### src/rtl/imm_decode_unit_if.sv
`default_nettype none
// +---------------------------------------------------------------------------+
// | imm_decode_unit_if : instruction-in / immediate-out handshake bundle        |
// | Rev 1.0                                                                   |
// +---------------------------------------------------------------------------+
interface imm_decode_unit_if #(
    parameter int XLEN = 32
);
    logic            in_valid;
    logic            in_ready;
    logic [31:0]     instr;
    logic            out_valid;
    logic            out_ready;
    logic [XLEN-1:0] out_imm;
    logic [2:0]      out_type;
    logic            out_illegal;

    modport slave (
        input  in_valid, instr, out_ready,
        output in_ready, out_valid, out_imm, out_type, out_illegal
    );

    modport master (
        output in_valid, instr, out_ready,
        input  in_ready, out_valid, out_imm, out_type, out_illegal
    );
endinterface
`default_nettype wire

### src/rtl/imm_decode_unit.sv
`default_nettype none
// +---------------------------------------------------------------------------+
// | imm_decode_unit : buffered RISC-V immediate decoder with DEPTH-entry FIFO  |
// | Option macro IMMDEC_CSR_EN enables SYSTEM (CSR) immediate decode.          |
// | Rev 1.0                                                                   |
// +---------------------------------------------------------------------------+
module imm_decode_unit #(
    parameter int XLEN  = 32,
    parameter int DEPTH = 2
) (
    input  wire logic         clk,
    input  wire logic         reset,
    input  wire logic         flush,
    imm_decode_unit_if.slave  bus
);
    localparam int AW = $clog2(DEPTH);

    localparam logic [2:0] c_TYPE_I    = 3'b000;
    localparam logic [2:0] c_TYPE_S    = 3'b001;
    localparam logic [2:0] c_TYPE_B    = 3'b010;
    localparam logic [2:0] c_TYPE_J    = 3'b011;
    localparam logic [2:0] c_TYPE_U    = 3'b100;
    localparam logic [2:0] c_TYPE_Z    = 3'b101;
    localparam logic [2:0] c_TYPE_NONE = 3'b110;
    localparam logic [2:0] c_TYPE_ILL  = 3'b111;

    localparam logic [6:0] c_OP_LOAD   = 7'b0000011;
    localparam logic [6:0] c_OP_IMM    = 7'b0010011;
    localparam logic [6:0] c_OP_JALR   = 7'b1100111;
    localparam logic [6:0] c_OP_STORE  = 7'b0100011;
    localparam logic [6:0] c_OP_BRANCH = 7'b1100011;
    localparam logic [6:0] c_OP_JAL    = 7'b1101111;
    localparam logic [6:0] c_OP_LUI    = 7'b0110111;
    localparam logic [6:0] c_OP_AUIPC  = 7'b0010111;
    localparam logic [6:0] c_OP_REG    = 7'b0110011;
    localparam logic [6:0] c_OP_SYSTEM = 7'b1110011;

    logic [XLEN-1:0] r_imm_mem  [DEPTH];
    logic [2:0]      r_type_mem [DEPTH];
    logic            r_ill_mem  [DEPTH];
    logic [AW-1:0]   r_wr_ptr;
    logic [AW-1:0]   r_rd_ptr;
    logic [AW:0]     r_count;

    logic            w_full;
    logic            w_empty;
    logic            w_push;
    logic            w_pop;
    logic [XLEN-1:0] w_dec_imm;
    logic [2:0]      w_dec_type;
    logic            w_dec_ill;
    logic [31:0]     w_i;

    assign w_i     = bus.instr;
    assign w_full  = (r_count == (AW+1)'(DEPTH));
    assign w_empty = (r_count == '0);
    // flush wins over both sides of the handshake
    assign w_push  = bus.in_valid & ~w_full & ~flush;
    assign w_pop   = ~w_empty & bus.out_ready & ~flush;

    always_comb begin
        w_dec_imm  = '0;
        w_dec_type = c_TYPE_NONE;
        w_dec_ill  = 1'b0;
        case (w_i[6:0])
            c_OP_LOAD, c_OP_IMM, c_OP_JALR: begin
                w_dec_type = c_TYPE_I;
                w_dec_imm  = {{(XLEN-12){w_i[31]}}, w_i[31:20]};
            end
            c_OP_STORE: begin
                w_dec_type = c_TYPE_S;
                w_dec_imm  = {{(XLEN-12){w_i[31]}}, w_i[31:25], w_i[11:7]};
            end
            c_OP_BRANCH: begin
                w_dec_type = c_TYPE_B;
                w_dec_imm  = {{(XLEN-13){w_i[31]}}, w_i[31], w_i[7],
                              w_i[30:25], w_i[11:8], 1'b0};
            end
            c_OP_JAL: begin
                w_dec_type = c_TYPE_J;
                w_dec_imm  = {{(XLEN-21){w_i[31]}}, w_i[31], w_i[19:12],
                              w_i[20], w_i[30:21], 1'b0};
            end
            c_OP_LUI, c_OP_AUIPC: begin
                w_dec_type = c_TYPE_U;
                w_dec_imm  = {{(XLEN-32){w_i[31]}}, w_i[31:12], 12'b0};
            end
            c_OP_REG: begin
                w_dec_type = c_TYPE_NONE;
            end
`ifdef IMMDEC_CSR_EN
            c_OP_SYSTEM: begin
                // funct3[2] selects the uimm (rs1 field) CSR forms
                if (w_i[14]) begin
                    w_dec_type = c_TYPE_Z;
                    w_dec_imm  = {{(XLEN-5){1'b0}}, w_i[19:15]};
                end else begin
                    w_dec_type = c_TYPE_I;
                    w_dec_imm  = {{(XLEN-12){w_i[31]}}, w_i[31:20]};
                end
            end
`endif
            default: begin
                w_dec_type = c_TYPE_ILL;
                w_dec_ill  = 1'b1;
            end
        endcase
    end

    always_ff @(posedge clk or posedge reset) begin
        if (reset) begin
            r_wr_ptr <= '0;
            r_rd_ptr <= '0;
            r_count  <= '0;
            for (int k = 0; k < DEPTH; k++) begin
                r_imm_mem[k]  <= '0;
                r_type_mem[k] <= '0;
                r_ill_mem[k]  <= 1'b0;
            end
        end else if (flush) begin
            r_wr_ptr <= '0;
            r_rd_ptr <= '0;
            r_count  <= '0;
        end else begin
            if (w_push) begin
                r_imm_mem[r_wr_ptr]  <= w_dec_imm;
                r_type_mem[r_wr_ptr] <= w_dec_type;
                r_ill_mem[r_wr_ptr]  <= w_dec_ill;
                r_wr_ptr             <= r_wr_ptr + AW'(1);
            end
            if (w_pop) begin
                r_rd_ptr <= r_rd_ptr + AW'(1);
            end
            case ({w_push, w_pop})
                2'b10:   r_count <= r_count + (AW+1)'(1);
                2'b01:   r_count <= r_count - (AW+1)'(1);
                default: r_count <= r_count;
            endcase
        end
    end

    assign bus.in_ready    = ~w_full;
    assign bus.out_valid   = ~w_empty;
    assign bus.out_imm     = w_empty ? '0   : r_imm_mem[r_rd_ptr];
    assign bus.out_type    = w_empty ? 3'b0 : r_type_mem[r_rd_ptr];
    assign bus.out_illegal = w_empty ? 1'b0 : r_ill_mem[r_rd_ptr];
endmodule
`default_nettype wire

### src/flat_wrapper.sv
// flat-port wrapper written by rule: the top's interface ports become plain ports
module imm_decode_unit_flat 
#(
    parameter int XLEN  = 32,
    parameter int DEPTH = 2
)
  (clk, reset, flush, bus_in_valid, bus_instr, bus_out_ready, bus_in_ready, bus_out_valid, bus_out_imm, bus_out_type, bus_out_illegal);
  imm_decode_unit_if #(.XLEN(XLEN)) bus_i ();
  input  wire logic clk;
  input  wire logic reset;
  input  wire logic flush;
  input wire logic [$bits(bus_i.in_valid)-1:0] bus_in_valid;
  input wire logic [$bits(bus_i.instr)-1:0] bus_instr;
  input wire logic [$bits(bus_i.out_ready)-1:0] bus_out_ready;
  output wire logic [$bits(bus_i.in_ready)-1:0] bus_in_ready;
  output wire logic [$bits(bus_i.out_valid)-1:0] bus_out_valid;
  output wire logic [$bits(bus_i.out_imm)-1:0] bus_out_imm;
  output wire logic [$bits(bus_i.out_type)-1:0] bus_out_type;
  output wire logic [$bits(bus_i.out_illegal)-1:0] bus_out_illegal;
  assign bus_i.in_valid = bus_in_valid;
  assign bus_i.instr = bus_instr;
  assign bus_i.out_ready = bus_out_ready;
  assign bus_in_ready = bus_i.in_ready;
  assign bus_out_valid = bus_i.out_valid;
  assign bus_out_imm = bus_i.out_imm;
  assign bus_out_type = bus_i.out_type;
  assign bus_out_illegal = bus_i.out_illegal;
  imm_decode_unit #(.XLEN(XLEN), .DEPTH(DEPTH)) u_core (.clk(clk), .reset(reset), .flush(flush), .bus(bus_i));
endmodule
### config.mk
export PLATFORM = asap7
export DESIGN_NAME = imm_decode_unit_flat
export DESIGN_NICKNAME = d
export VERILOG_FILES = /design/src/rtl/imm_decode_unit_if.sv /design/src/rtl/imm_decode_unit.sv /design/src/flat_wrapper.sv
export SDC_FILE = /design/constraint.sdc
export NUM_CORES = 1
export LEC_CHECK = 0
export BUFFER_PORTS_ARGS = -buffer_cell BUFx4_ASAP7_75t_R
export CORE_MARGIN = 1
export CORE_UTILIZATION = 62
export CORNER = TC
export CTS_CLUSTER_DIAMETER = 8
export DETAILED_ROUTE_END_ITERATION = 7
export GPL_TIMING_DRIVEN = 0
export PLACE_DENSITY = 0.87
export SETUP_SLACK_MARGIN = 50.0
export SLEW_MARGIN = 10
export SYNTH_ARGS = -nofsm -noshare
export SYNTH_HDL_FRONTEND = slang
export SYNTH_SLANG_ARGS = --single-unit
export TNS_END_PERCENT = 100
### constraint.sdc
# times in ps, capacitances in fF
create_clock -name clk -period 455 [get_ports clk]
set_input_delay 22.75 -clock clk [delete_from_list [all_inputs] [get_ports clk]]
set_output_delay 22.75 -clock clk [all_outputs]
set_load 0.5 [all_outputs]
* After elaboration in Yosys (flattened, before gate mapping)
Cells that the tools add are included.
W data, S select, Z words.
** Storage, ports and cells
- Flip-flop bits (word level) :: 76
- Bits in read-only memories :: 0
- Memories kept :: 0
- Logic and storage cells :: 76
- Bits in writable memories :: 0
- Bits in latches :: 0
** Operators by class
- $add $sub $neg :: 4
- $mul :: 0
- Shifts and indexed selects :: 0
- Bitwise logic cells :: 9
- Mux-type cells :: 30
- Divide/modulo/power cells :: 0
- Order comparisons :: 3
- Reduce and logical (&&, ||, !) cells :: 9
- Equal/unequal tests :: 12
** Operator list (count)
- $mux W32 :: 5
- $pmux W32 S5 :: 1
- $bwmux W64 :: 1
- $demux W32 S1 :: 1
- $eq A7 B6 Y1 const B :: 3
- $eq A7 B7 Y1 const B :: 3
- $pmux W3 S6 :: 1
- $mux W3 :: 5
- $eq A7 B5 Y1 const B :: 2
- $mux W1 :: 10
- $reduce_or A9 Y1 :: 1
- $eq A7 B2 Y1 const B :: 1
- $bwmux W6 :: 1
- $and A1 B1 Y1 :: 4
- $eq A2 B2 Y1 const B :: 2
- $ge A2 B2 Y1 const B :: 2
- $not A1 Y2 :: 2
- $pmux W2 S2 :: 1
- $reduce_bool A2 Y1 :: 2
- $demux W3 S1 :: 1
- $not A1 Y1 :: 3
- $reduce_bool A3 Y1 :: 1
- $reduce_or A3 Y1 :: 1
- $add A1 B1 Y1 const B :: 2
- other kinds (11) :: 11

* Longest topological paths before layout
Gate-level depths: netlist of the first run.
- Depth in word-level cells :: 7
- Mapped depth :: 8

* Worst setup path after synthesis of the first run
No wires, ideal clock.
- Kind :: reg-to-reg
- Start :: register u_core.r_count[0]
- End :: register u_core.r_imm_mem[29] in the netlist's numbering
- Clock period less this slack :: 249.3 ps
- Path slack :: 205.7 ps
- Stages on the path, launching flop included :: 8
- Path buffers :: 3
- Arrival time :: 228.6 ps
- Cells stage by stage :: DFFASRHQNx1 BUFx6f INVx2 OA211x2 BUFx6f AND3x2 BUFx6f AO221x2
** Between the ends
- Longest elaborated chain between the ends :: 5
** Ends and longest elaborated chain
- start: declaration :: line imm_decode_unit.sv:43 : logic [AW:0] r_count;
- start signal: assignment :: line imm_decode_unit.sv:135 : 2'b10: r_count <= r_count + (AW+1)'(1);
- start signal: assignment :: line imm_decode_unit.sv:136 : 2'b01: r_count <= r_count - (AW+1)'(1);
- start signal: assignment :: line imm_decode_unit.sv:137 : default: r_count <= r_count;
- $eq A2 B2 Y1 :: line imm_decode_unit.sv:55 : assign w_full = (r_count == (AW+1)'(DEPTH));
- $not A1 Y1 :: line imm_decode_unit.sv:58 : assign w_push = bus.in_valid & ~w_full & ~flush;
- $and A1 B1 Y1 (2 in a row) :: line imm_decode_unit.sv:58
- $reduce_and A2 Y1 (no source line)
- end signal: indexed assignment :: line imm_decode_unit.sv:126 : r_imm_mem[r_wr_ptr] <= w_dec_imm;
- end: declaration :: line imm_decode_unit.sv:38 : logic [XLEN-1:0] r_imm_mem [DEPTH];
Every way passes these cells.
A chain may end at the register's enable or synchronous reset.

* Worst setup path after layout of the first run
- Start :: register u_core.r_count[0]
- End :: output bus_out_imm[19]
** Between the ends
- Longest elaborated chain between the ends :: 2
** Ends and longest elaborated chain
- $logic_not A2 Y1 :: line imm_decode_unit.sv:56 : assign w_empty = (r_count == '0);
- $mux W32 :: line imm_decode_unit.sv:144 : assign bus.out_imm = w_empty ? '0 : r_imm_mem[r_rd_ptr];
- end: declaration :: line flat_wrapper.sv:17 : output wire logic [$bits(bus_i.out_imm)-1:0] bus_out_imm;
Every way passes these cells.

==> metrics.yaml, run 1 <==
synth:
  yosys.cell_count.top_type: "DFFASRHQNx1_ASAP7_75t_R"
  synth-seq-cells: 76
  yosysUniqueCellTypes: 35
  ys_warn_count: 1
  mappedNetlistArea_um2: 65.0
  synthTopCellsByCount: "76 x DFFASRHQNx1_ASAP7_75t_R, 61 x INVx1_ASAP7_75t_R, 49 x NAND2x1_ASAP7_75t_R"
  synthTopCellsByArea: "DFFASRHQNx1_ASAP7_75t_R 44%, OA211x2_ASAP7_75t_R 7.4%, NAND2x1_ASAP7_75t_R 6.6%"
  post_synth.cell_area_avg_um2: 0.141
  yosys.area.top_type_share: 0.444
  async_reset_ff_frac: 1.00
  top_flip_flop_cell_by_instance_count_after_synthesis: "DFFASRHQNx1_ASAP7_75t_R"
  sequential_share_of_the_synthesized_area: 0.444
  post_synth_inst_count: 460
  yosys.area.top_type: "DFFASRHQNx1_ASAP7_75t_R"
floorplan:
  boundaryPins: 75
  std_cell_rows: 37
  floorplan.die_area_um2: 150
  initial_utilization: 0.637
  core_area_um2: 102
  fp.dieH_um: 12.2
  chipWidth_um: 12.2
layout:
  antenna_cells_inserted: 0
  fin_nets: 703
  final_cell_area_um2: 82.9
  syn_to_final_growth_pct: 27.6
  drive_above_1_share: 0.459
timing:
  timing.clock.skew_ps: 5.60
  finalCritPeriodShare: 0.747
  final_period_minus_worst_setup_slack_ps: 340
  setup_viol_count_final: 0
  rsz0062_at_grt: "false"
  maxClockFrequency_mhz: 2940
  timing.hold.ws_ps: 5.27
  max_slew_margin: 0.648
  timing_worst_slew_pin_value_ps: 113
  total_count_of_max_transition_violations_in_the_final_report: 0
  setup_total_negative_slack_ps: 0
  final-hold-violation-count: 0
flow_run:
  max_capacitance_violation_count: 0
setup_path:
  critPathRequiredTime_ps: 432
  regToRegStartpoint: "u_core.r_count[0]$_DFFE_PP0P_"
  cp.arrival_ps: 317
  regToRegEndpoint: "u_core.r_imm_mem[24]$_DFFE_PP0P_"
  critPathKind: "reg2out"
  startpoint_type: "register"
  crit_end: "bus_out_imm[19]"
  worst-r2r-setup-slack_ps: 177
  crit_path_start: "u_core.r_count[0]$_DFFE_PP0P_"
  setup.worst_path.end_class: "primary output"
  critical_path.max_fanout: 10
  number_of_cells_traversed_by_the_worst_register_to_register_path: 7
global_routing:
  gr-usage-m3: 0.265
  groute.layer.m4.usage: 0.0235
  overflow: 0
  track_usage: 0.126
  global_route_wire_length_before_repair_um: 2400
  grt_start_max_net_pins: 44
  grt.busiest_layer: "M2"
  grt_pass1_vias: 4861
  m2_track_utilization_from_global_routing: 0.288
placement:
  dp.final_hpwl_um: 1080
  port_buffers: 70
  post_dp_area_um2: 78.0
  place_congestion: 0.579
routing:
  detailedRoute.firstPassIterationCount: 4
  post_route_ant_nets: 0
  post_detailed_routing_wire_length_um: 1560
  num_vias: 5425
  drc: 0
  wl_per_cell_um: 2.09
  vias_per_cell: 7.28
  drt-initial-drc-count: 149
  wl_m3_um: 776
  wl_m2_um: 481
  dr_wl_m4_um: 242
cts:
  clkSinkCount: 76
  cts_max_path_buffers: 2
  post_cts.resized_instances: 0
  postCtsSetupRepairBufs: 0
  cts_buffers: 9
  cell_at_the_root_of_the_clock_tree: "BUFx2_ASAP7_75t_R"
  cts_htree_levels: 3
  worst_setup_hold_path_clk_slew_ps: 37
  tritoncts: "done"
  clk_latency_ps: 66
worst_hold_path:
  hold_start: "bus_instr[0]"
  timing.hold.worst.class: "in2reg"
power_and_ir_drop:
  pwr_density_cell_nw_per_um2: 4880
  vdd_ir_drop_max_uv: 2170
  power.total_mw: 0.404
  leakage_nw: 68.4
status:
  status: "complete, no violations"
==> layout make-up <==
class	count	area, um2
Multi-Input combinational cell	283	29.9
Sequential cell	76	28.8
Fill cell	466	19.1
Timing Repair Buffer	120	11.2
Buffer	37	3.41
Tie cell	76	3.32
Inverter	63	2.81
Tap cell	74	2.16
Clock buffer	13	1.08
Clock inverter	3	0.248
==> layout by cell type (no fill, tap or decap), types with 2 or more instances in the layout <==
cell / n
BUFx6f_ASAP7_75t_R: 7
AND2x4_ASAP7_75t_R: 2
AND5x1_ASAP7_75t_R: 2
DFFASRHQNx1_ASAP7_75t_R: 76
AO221x2_ASAP7_75t_R: 17
INVx1_ASAP7_75t_R: 60
BUFx4_ASAP7_75t_R: 70
TIEHIx1_ASAP7_75t_R: 76
OA211x2_ASAP7_75t_R: 41
AOI21x1_ASAP7_75t_R: 6
AO22x1_ASAP7_75t_R: 4
BUFx2_ASAP7_75t_R: 81
AO221x1_ASAP7_75t_R: 21
BUFx3_ASAP7_75t_R: 8
INVx2_ASAP7_75t_R: 2
AND3x1_ASAP7_75t_R: 19
OR3x1_ASAP7_75t_R: 5
AO32x1_ASAP7_75t_R: 3
OR2x2_ASAP7_75t_R: 2
AO21x1_ASAP7_75t_R: 25
OA21x2_ASAP7_75t_R: 23
NOR2x1_ASAP7_75t_R: 13
AO21x2_ASAP7_75t_R: 6
BUFx4f_ASAP7_75t_R: 2
AND2x2_ASAP7_75t_R: 34
INVx3_ASAP7_75t_R: 3
NAND2x1_ASAP7_75t_R: 49
OAI21x1_ASAP7_75t_R: 2
==> registers in the layout, indices dropped and copies added (netlist names) <==
register and flops:
u_core.r_rd_ptr 1, u_core.r_count 2, u_core.r_wr_ptr 1, u_core.r_type_mem 6, u_core.r_imm_mem 64, u_core.r_ill_mem 2
==> layer usage <==
metal / part of all wire / vias up
M1: - / 1934
M7: 0 / -
M2: 0.31 / 2882
M6: 0 / 0
M5: 0.035 / 0
M3: 0.50 / 548
M4: 0.16 / 61
==> worst min-delay path by stage <==
stage	end	slack, ps	depth (start not counted)
CTS	u_core.r_imm_mem[56]$_DFFE_PP0P_	0.01	3
finish	u_core.r_imm_mem[63]$_DFFE_PP0P_	5	3
floorplan	u_core.r_imm_mem[44]$_DFFE_PP0P_	34	1
global route	u_core.r_imm_mem[31]$_DFFE_PP0P_	1	3
global placement	u_core.r_imm_mem[0]$_DFFE_PP0P_	58	1
detailed placement	u_core.r_imm_mem[14]$_DFFE_PP0P_	55	2
==> cell families after synthesis <==
group	count (synthesis)	share of synthesized area
AND/OR/NAND/NOR	133	0.186
XOR/XNOR	1	0.00247
flip-flops	76	0.444
AO/OA/AOI/OAI	149	0.272
buffers and inverters	100	0.0954
other	1	0.000673
==> metrics by stage <==
stage,util,cells,worst slack (ps)
finish,0.813,745,115
floorplan,-,535,206
global placement,0.760,679,164
CTS,0.800,726,118
global route,0.813,745,105
detailed placement,0.765,680,188
==> worst max-delay path, stage by stage, from the launching register on <==
cell and delay (ps):
DFFASRHQNx1_ASAP7_75t_R 65, BUFx6f_ASAP7_75t_R 24, NAND2x1_ASAP7_75t_R 13, BUFx2_ASAP7_75t_R 34, BUFx2_ASAP7_75t_R 40, OA211x2_ASAP7_75t_R 45
BUFx4_ASAP7_75t_R 26
==> report_power, final <==
group,total [mW],leakage [nW],switching [mW],internal [mW]
Combinational,0.131,55.2,0.0620,0.0692
Sequential,0.166,11.8,0.0103,0.156
Clock,0.107,1.41,0.0685,0.0385
Total,0.404,68.4,0.141,0.263
==> timing repair <==
| action | 4_1_cts | 5_1_grt |
|---|---|---|
| hold buffers | 30 | 19 |
| setup endpoints to repair | 0 | 0 |
| hold endpoints to repair | 70 | 22 |
No activity file was read; power rests on OpenSTA's default activity.
==> inputs of run 2 (changes only) <==
- CORE_UTILIZATION: 62 -> 58
- PLACE_DENSITY: 0.87 -> 0.82
- clock period: 455 -> 340 ps (I/O delays scaled with it)
==> run 2 against run 1 <==
  * Clock skew is 0.36 ps lower
  * Via count is 0.70% lower
  * Sequential cell count unchanged
  * Largest power group unchanged
  * First-iteration DRC count grew 23%
  * Combinational power increased by 48%
  * Global-route usage is 0.58 points lower
  * Final area is 4.2% higher
  * Cell count up 2.0%
==> metrics.yaml, run 2 (synthesis results as in run 1) <==
status:
  status: "complete, no violations"
cts:
  cts_buffers: 9
  worst_setup_hold_path_clk_slew_ps: 39
  cts_htree_levels: 3
  clk_latency_ps: 65
  cts_max_path_buffers: 2
  tritoncts: "done"
  clkSinkCount: 76
  cell_at_the_root_of_the_clock_tree: "BUFx2_ASAP7_75t_R"
setup_path:
  number_of_cells_traversed_by_the_worst_register_to_register_path: 6
  regToRegEndpoint: "u_core.r_imm_mem[34]$_DFFE_PP0P_"
  worst-r2r-setup-slack_ps: 57
  path_cells: "BUFx6f, NAND2x2, BUFx6f, BUFx12f, OA211x2, BUFx6f"
  crit_path_frequent_cell: "BUFx6f_ASAP7_75t_R"
  regToRegStartpoint: "u_core.r_count[1]$_DFFE_PP0P_"
  critPathRequiredTime_ps: 323
  startpoint_type: "register"
  crit_slowest_cell: "DFFASRHQNx1_ASAP7_75t_R"
  critical_path.max_stage_delay_ps: 65
  cp.arrival_ps: 267
  critical_path.max_fanout: 5
  critPathKind: "reg2out"
  setup.worst_path.end_class: "primary output"
layout:
  fin_nets: 716
  antenna_cells_inserted: 0
  syn_to_final_growth_pct: 33.0
  largest_registers: "u_core.r_imm_mem: 64 flops, u_core.r_type_mem: 6 flops"
  filler_cell_count: 491
  reg_with_most_ffs: "u_core.r_imm_mem"
  register_area_um2: 28.8
  multi_input_comb_area_um2: 30.1
  layoutNonFillerInstCount: 760
  final_cell_area_um2: 86.4
  most_used_cells_in_the_layout_excluding_fill_and_tap_cells: "76 x DFFASRHQNx1_ASAP7_75t_R, 76 x TIEHIx1_ASAP7_75t_R, 69 x BUFx2_ASAP7_75t_R"
  number_of_flip_flops_in_the_largest_register: 64
  drive_above_1_share: 0.472
routing:
  drt-initial-drc-count: 184
  vias_per_cell: 7.09
  drc: 0
  num_vias: 5387
  post_route_ant_nets: 0
  post_detailed_routing_wire_length_um: 1620
  wl_per_cell_um: 2.14
  detailedRoute.firstPassIterationCount: 4
timing:
  total_count_of_max_transition_violations_in_the_final_report: 0
  setup_total_negative_slack_ps: 0
  timing.clock.skew_ps: 5.24
  rsz0062_at_grt: "true"
  setup_viol_count_final: 0
  final_period_minus_worst_setup_slack_ps: 284
  finalCritPeriodShare: 0.836
  max_slew_margin: 0.635
  timing_worst_slew_pin_value_ps: 117
  maxClockFrequency_mhz: 3520
  final-hold-violation-count: 0
worst_hold_path:
  min_to: "u_core.r_imm_mem[41]$_DFFE_PP0P_"
  worst_hold_path.num_cells: 4
  hold_start: "bus_instr[29]"
  timing.hold.worst.class: "in2reg"
flow_run:
  max_capacitance_violation_count: 0
placement:
  place_congestion: 0.595
  post_dp_area_um2: 78.1
  dp.final_hpwl_um: 1100
  placed_cells_incl_taps: 682
  port_buffers: 70
floorplan:
  fp.dieH_um: 12.6
  chipWidth_um: 12.6
  boundaryPins: 75
  floorplan.die_area_um2: 158
  core_area_um2: 108
  std_cell_rows: 38
  initial_utilization: 0.601
global_routing:
  grt_start_max_net_pins: 43
  track_usage: 0.121
  global_route_wire_length_before_repair_um: 2450
  grt_pass1_vias: 4799
  overflow: 0
power_and_ir_drop:
  vdd_ir_drop_max_uv: 3190
  pwr_density_cell_nw_per_um2: 6780
  leakage_nw: 75.6
-- run 2: changes by cell type in the layout (fill, tap and decap cells not counted), moves of 5 or more --
cell / delta
BUFx4_ASAP7_75t_R: -17
BUFx2_ASAP7_75t_R: -12
BUFx3_ASAP7_75t_R: +12
BUFx4f_ASAP7_75t_R: +12
BUFx6f_ASAP7_75t_R: +11
BUFx12f_ASAP7_75t_R: +5
-- run 2: through the flow --
stage          power, mW  utilization  hold slack, ps  setup WS (ps)
6_report           0.585        0.800            3.51           55.6
5_1_grt            0.602        0.800           0.359           44.0
3_3_place_gp       0.389        0.718            53.2           51.9
2_1_floorplan      0.346            -            28.4           90.7
3_5_place_dp       0.393        0.723            51.3           71.1
4_1_cts            0.568        0.775           0.356           52.0
-- run 2: where the power goes --
| group | switching [mW] | internal [mW] |
|---|---|---|
| Sequential | 0.0138 | 0.208 |
| Combinational | 0.0878 | 0.106 |
| Clock | 0.0938 | 0.0761 |
-- run 2: per-layer routing --
metal	track usage	routed length [um]
M7	0	0
M6	0	0
M5	0.0288	53
M4	0.0296	230
M3	0.248	830
M2	0.284	509
-- run 2: cell type report --
class	count	share of cell area
plain buffers	37	0.0515
clock buffers	14	0.0172
clock inverters	2	0.00186
inverters	63	0.0326
multi-input cells	283	0.349
flip-flops and latches	76	0.333
well taps	76	0.0256
tie cells	76	0.0385
repair buffers	133	0.151
-- run 2: timing repair --
action                                 CTS  global route
cloned                                   0             3
pin swaps                                0             2
setup endpoints to repair               36            53
setup buffers                            4             5
resized for setup                       17            41
endpoints found under the hold margin   91            13
hold buffers                            43             7
-- run 2: worst max-delay path by stage --
stage | from | slack [ps] | endpoint | depth (start not counted)
6_report | u_core.r_count[0]$_DFFE_PP0P_ | 56 | bus_out_imm[0] | 6
5_1_grt | u_core.r_count[0]$_DFFE_PP0P_ | 44 | bus_out_imm[0] | 6
4_1_cts | u_core.r_count[0]$_DFFE_PP0P_ | 52 | bus_out_imm[19] | 6
3_5_place_dp | u_core.r_count[0]$_DFFE_PP0P_ | 71 | u_core.r_imm_mem[12]$_DFFE_PP0P_ | 6
3_3_place_gp | reset | 52 | u_core.r_imm_mem[23]$_DFFE_PP0P_ | 2
2_1_floorplan | u_core.r_count[0]$_DFFE_PP0P_ | 91 | u_core.r_imm_mem[29]$_DFFE_PP0P_ | 7
-- run 2: critical path: cells and delay by family (launching register included) --
kind                   cells  cell delay [ps]
AO/OA/AOI/OAI              1               39
buffers and inverters      4               84
flip-flops                 1               65
AND/OR/NAND/NOR            1               11
==> inputs of run 3 (changes only) <==
- ABC_AREA: default -> 1
- CORE_UTILIZATION: 58 -> 59
- clock period: 340 -> 262 ps (I/O delays scaled with it)
==> run 3 against run 2 <==
  * The run now ends with setup timing unresolved
  * Area after synthesis rose by 16%
  * Final area rose by 27%
  * Largest power group is now combinational logic
  * Critical endpoint is now bus_out_imm[1]
  * Synthesized cell count rose by 19%
  * Register-to-register slack got worse by 64 ps
  * Die area rose by 12%
  * Via count rose by 10%
  * Highest routed layer unchanged
  * Non-clock buffer count rose by 20
  * Hold slack improved by 3.4 ps
  * Sequential power rose to 2.9 times the previous value
==> metrics.yaml, run 3 <==
timing:
  timing_worst_slew_pin_value_ps: 121
  max_slew_margin: 0.622
  postLayoutSetupSlackWorst_ps: -11.4
  total_count_of_max_transition_violations_in_the_final_report: 0
  rsz0062_at_grt: "true"
  timing.hold.ws_ps: 6.93
  maxClockFrequency_mhz: 3660
  finalCritPeriodShare: 1.04
  final_period_minus_worst_setup_slack_ps: 273
  final-hold-violation-count: 0
  setup_total_negative_slack_ps: -294
  setup_viol_count_final: 58
  timing.clock.skew_ps: 4.78
synth:
  yosys.area.top_type_share: 0.382
  sequential_share_of_the_synthesized_area: 0.382
  yosysUniqueCellTypes: 31
  yosys.area.top_type: "DFFASRHQNx1_ASAP7_75t_R"
  synth-seq-cells: 76
  mappedNetlistArea_um2: 75.5
  top_flip_flop_cell_by_instance_count_after_synthesis: "DFFASRHQNx1_ASAP7_75t_R"
  post_synth.cell_area_avg_um2: 0.138
  async_reset_ff_frac: 1.00
  yosys.cell_count.top_type: "AOI21x1_ASAP7_75t_R"
  ys_warn_count: 1
  synthTopCellsByArea: "DFFASRHQNx1_ASAP7_75t_R 38%, AOI21x1_ASAP7_75t_R 15%, NOR2x1_ASAP7_75t_R 9.5%"
  synthTopCellsByCount: "97 x AOI21x1_ASAP7_75t_R, 91 x INVx1_ASAP7_75t_R, 82 x NOR2x1_ASAP7_75t_R"
  post_synth_inst_count: 546
floorplan:
  chipWidth_um: 13.3
  std_cell_rows: 41
  boundaryPins: 75
  core_area_um2: 124
  floorplan.die_area_um2: 177
  fp.dieH_um: 13.3
  initial_utilization: 0.607
setup_path:
  critPathRequiredTime_ps: 249
  regToRegEndpoint: "u_core.r_imm_mem[17]$_DFFE_PP0P_"
  worst-r2r-setup-slack_ps: -7
  setup.worst_path.end_class: "primary output"
  regToRegStartpoint: "u_core.r_count[0]$_DFFE_PP0P_"
  startpoint_type: "register"
  number_of_cells_traversed_by_the_worst_register_to_register_path: 9
  critPathKind: "reg2out"
  cp.arrival_ps: 260
  critical_path.max_fanout: 10
global_routing:
  overflow: 0
  grt_pass1_vias: 5585
  track_usage: 0.133
  global_route_wire_length_before_repair_um: 2970
  grt_start_max_net_pins: 41
power_and_ir_drop:
  vdd_ir_drop_max_uv: 15600
  power.total_mw: 2.23
  pwr_density_cell_nw_per_um2: 20300
  leakage_nw: 102
layout:
  syn_to_final_growth_pct: 45.7
  layout_commonest_cell: "AOI21x1_ASAP7_75t_R"
  utilization: 0.884
  final_cell_area_um2: 110
  antenna_cells_inserted: 0
  number_of_flip_flops_in_the_largest_register: 64
  fin_nets: 826
  reg_with_most_ffs: "u_core.r_imm_mem"
  drive_above_1_share: 0.436
  filler_cell_count: 431
  largest_registers: "u_core.r_imm_mem: 64 flops, u_core.r_type_mem: 6 flops"
  most_used_cells_in_the_layout_excluding_fill_and_tap_cells: "97 x AOI21x1_ASAP7_75t_R, 88 x INVx1_ASAP7_75t_R, 76 x DFFASRHQNx1_ASAP7_75t_R, 76 x TIEHIx1_ASAP7_75t_R, 68 x NOR2x2_ASAP7_75t_R"
  layoutNonFillerInstCount: 875
routing:
  num_vias: 5927
  post_route_ant_nets: 0
  post_detailed_routing_wire_length_um: 1890
  detailedRoute.firstPassIterationCount: 4
  wl_per_cell_um: 2.16
  vias_per_cell: 6.77
  drc: 0
  drt-initial-drc-count: 146
status:
  failing_checks: "setup timing"
  status: "finished, violations left"
placement:
  detailedPlace.worstSlack_ps: -7.19
  place_congestion: 0.593
  post_dp_area_um2: 92.2
  placed_cells_incl_taps: 778
  port_buffers: 74
  dp.final_hpwl_um: 1160
flow_run:
  max_capacitance_violation_count: 0
worst_hold_path:
  min_to: "u_core.r_rd_ptr$_DFFE_PP0P_"
  timing.hold.worst.class: "in2reg"
  worst_hold_path.num_cells: 4
  hold_start: "bus_out_ready"
cts:
  tritoncts: "done"
  cell_at_the_root_of_the_clock_tree: "BUFx4_ASAP7_75t_R"
  cts_htree_levels: 3
  clkSinkCount: 76
  worst_setup_hold_path_clk_slew_ps: 23
  cts_buffers: 9
  cts_max_path_buffers: 2
  clk_latency_ps: 64
## run 3: critical path, cell delays in order (launching register included)
cell                     delay [ps]
DFFASRHQNx1_ASAP7_75t_R          65
BUFx6f_ASAP7_75t_R               29
BUFx12f_ASAP7_75t_R              23
NAND2x1_ASAP7_75t_R              10
OA211x2_ASAP7_75t_R              38
BUFx4_ASAP7_75t_R                27
## run 3: routing by layer
layer | GRT usage | vias to the layer above | wire length (um)
M1 | - | 2135 | -
M2 | 0.292 | 3339 | 610
M3 | 0.289 | 398 | 1030
M4 | 0.0307 | 55 | 188
M5 | 0.0394 | 0 | 56
M6 | 0 | 0 | 0
M7 | 0 | - | 0
## run 3: area by class of cell
type | instances | area, um2 | area share
Clock buffer | 15 | 1.82 | 0.0166
Tap cell | 82 | 2.39 | 0.0217
Timing Repair Buffer | 156 | 19.8 | 0.180
Buffer | 34 | 7.17 | 0.0652
Sequential cell | 76 | 28.8 | 0.262
Tie cell | 76 | 3.32 | 0.0302
Timing Repair inverter | 1 | 0.0875 | 0.000796
Multi-Input combinational cell | 340 | 42.2 | 0.383
Inverter | 95 | 4.40 | 0.0400
## run 3: timing repair
item,in CTS,in global routing
setup buffers,20,5
gates cloned,18,1
gates resized for setup,159,45
hold buffers,38,0
pin swaps,4,9
endpoints found under the hold margin,78,0
endpoints found under the setup margin,113,114
## run 3: report_power, final
group	total (mW)	switching, mW	internal [mW]
Combinational	1.34	0.599	0.745
Sequential	0.647	0.0801	0.567
Clock	0.242	0.115	0.126
Total	2.23	0.794	1.44
## run 3: logic make-up (layout without fill, tap and decap cells)
family / Yosys count / count (layout) / synth area share
other: 1 / 76 / 0.000579
XOR/XNOR: 2 / 2 / 0.00425
AO/OA/AOI/OAI: 148 / 148 / 0.228
flip-flops: 76 / 76 / 0.382
buffers and inverters: 129 / 301 / 0.116
AND/OR/NAND/NOR: 190 / 190 / 0.270
## run 3: worst max-delay path by stage
stage | start | slack, ps | cells past startpoint | endpoint
2_1_floorplan | u_core.r_count[0]$_DFFE_PP0P_ | 12 | 7 | u_core.r_imm_mem[43]$_DFFE_PP0P_
3_3_place_gp | reset | -35 | 2 | u_core.r_imm_mem[4]$_DFFE_PP0P_
3_5_place_dp | u_core.r_count[0]$_DFFE_PP0P_ | -7 | 7 | u_core.r_imm_mem[37]$_DFFE_PP0P_
4_1_cts | u_core.r_rd_ptr$_DFFE_PP0P_ | -9 | 5 | bus_out_imm[1]
5_1_grt | u_core.r_count[1]$_DFFE_PP0P_ | -19 | 5 | bus_out_imm[16]
6_report | u_core.r_rd_ptr$_DFFE_PP0P_ | -11 | 5 | bus_out_imm[1]
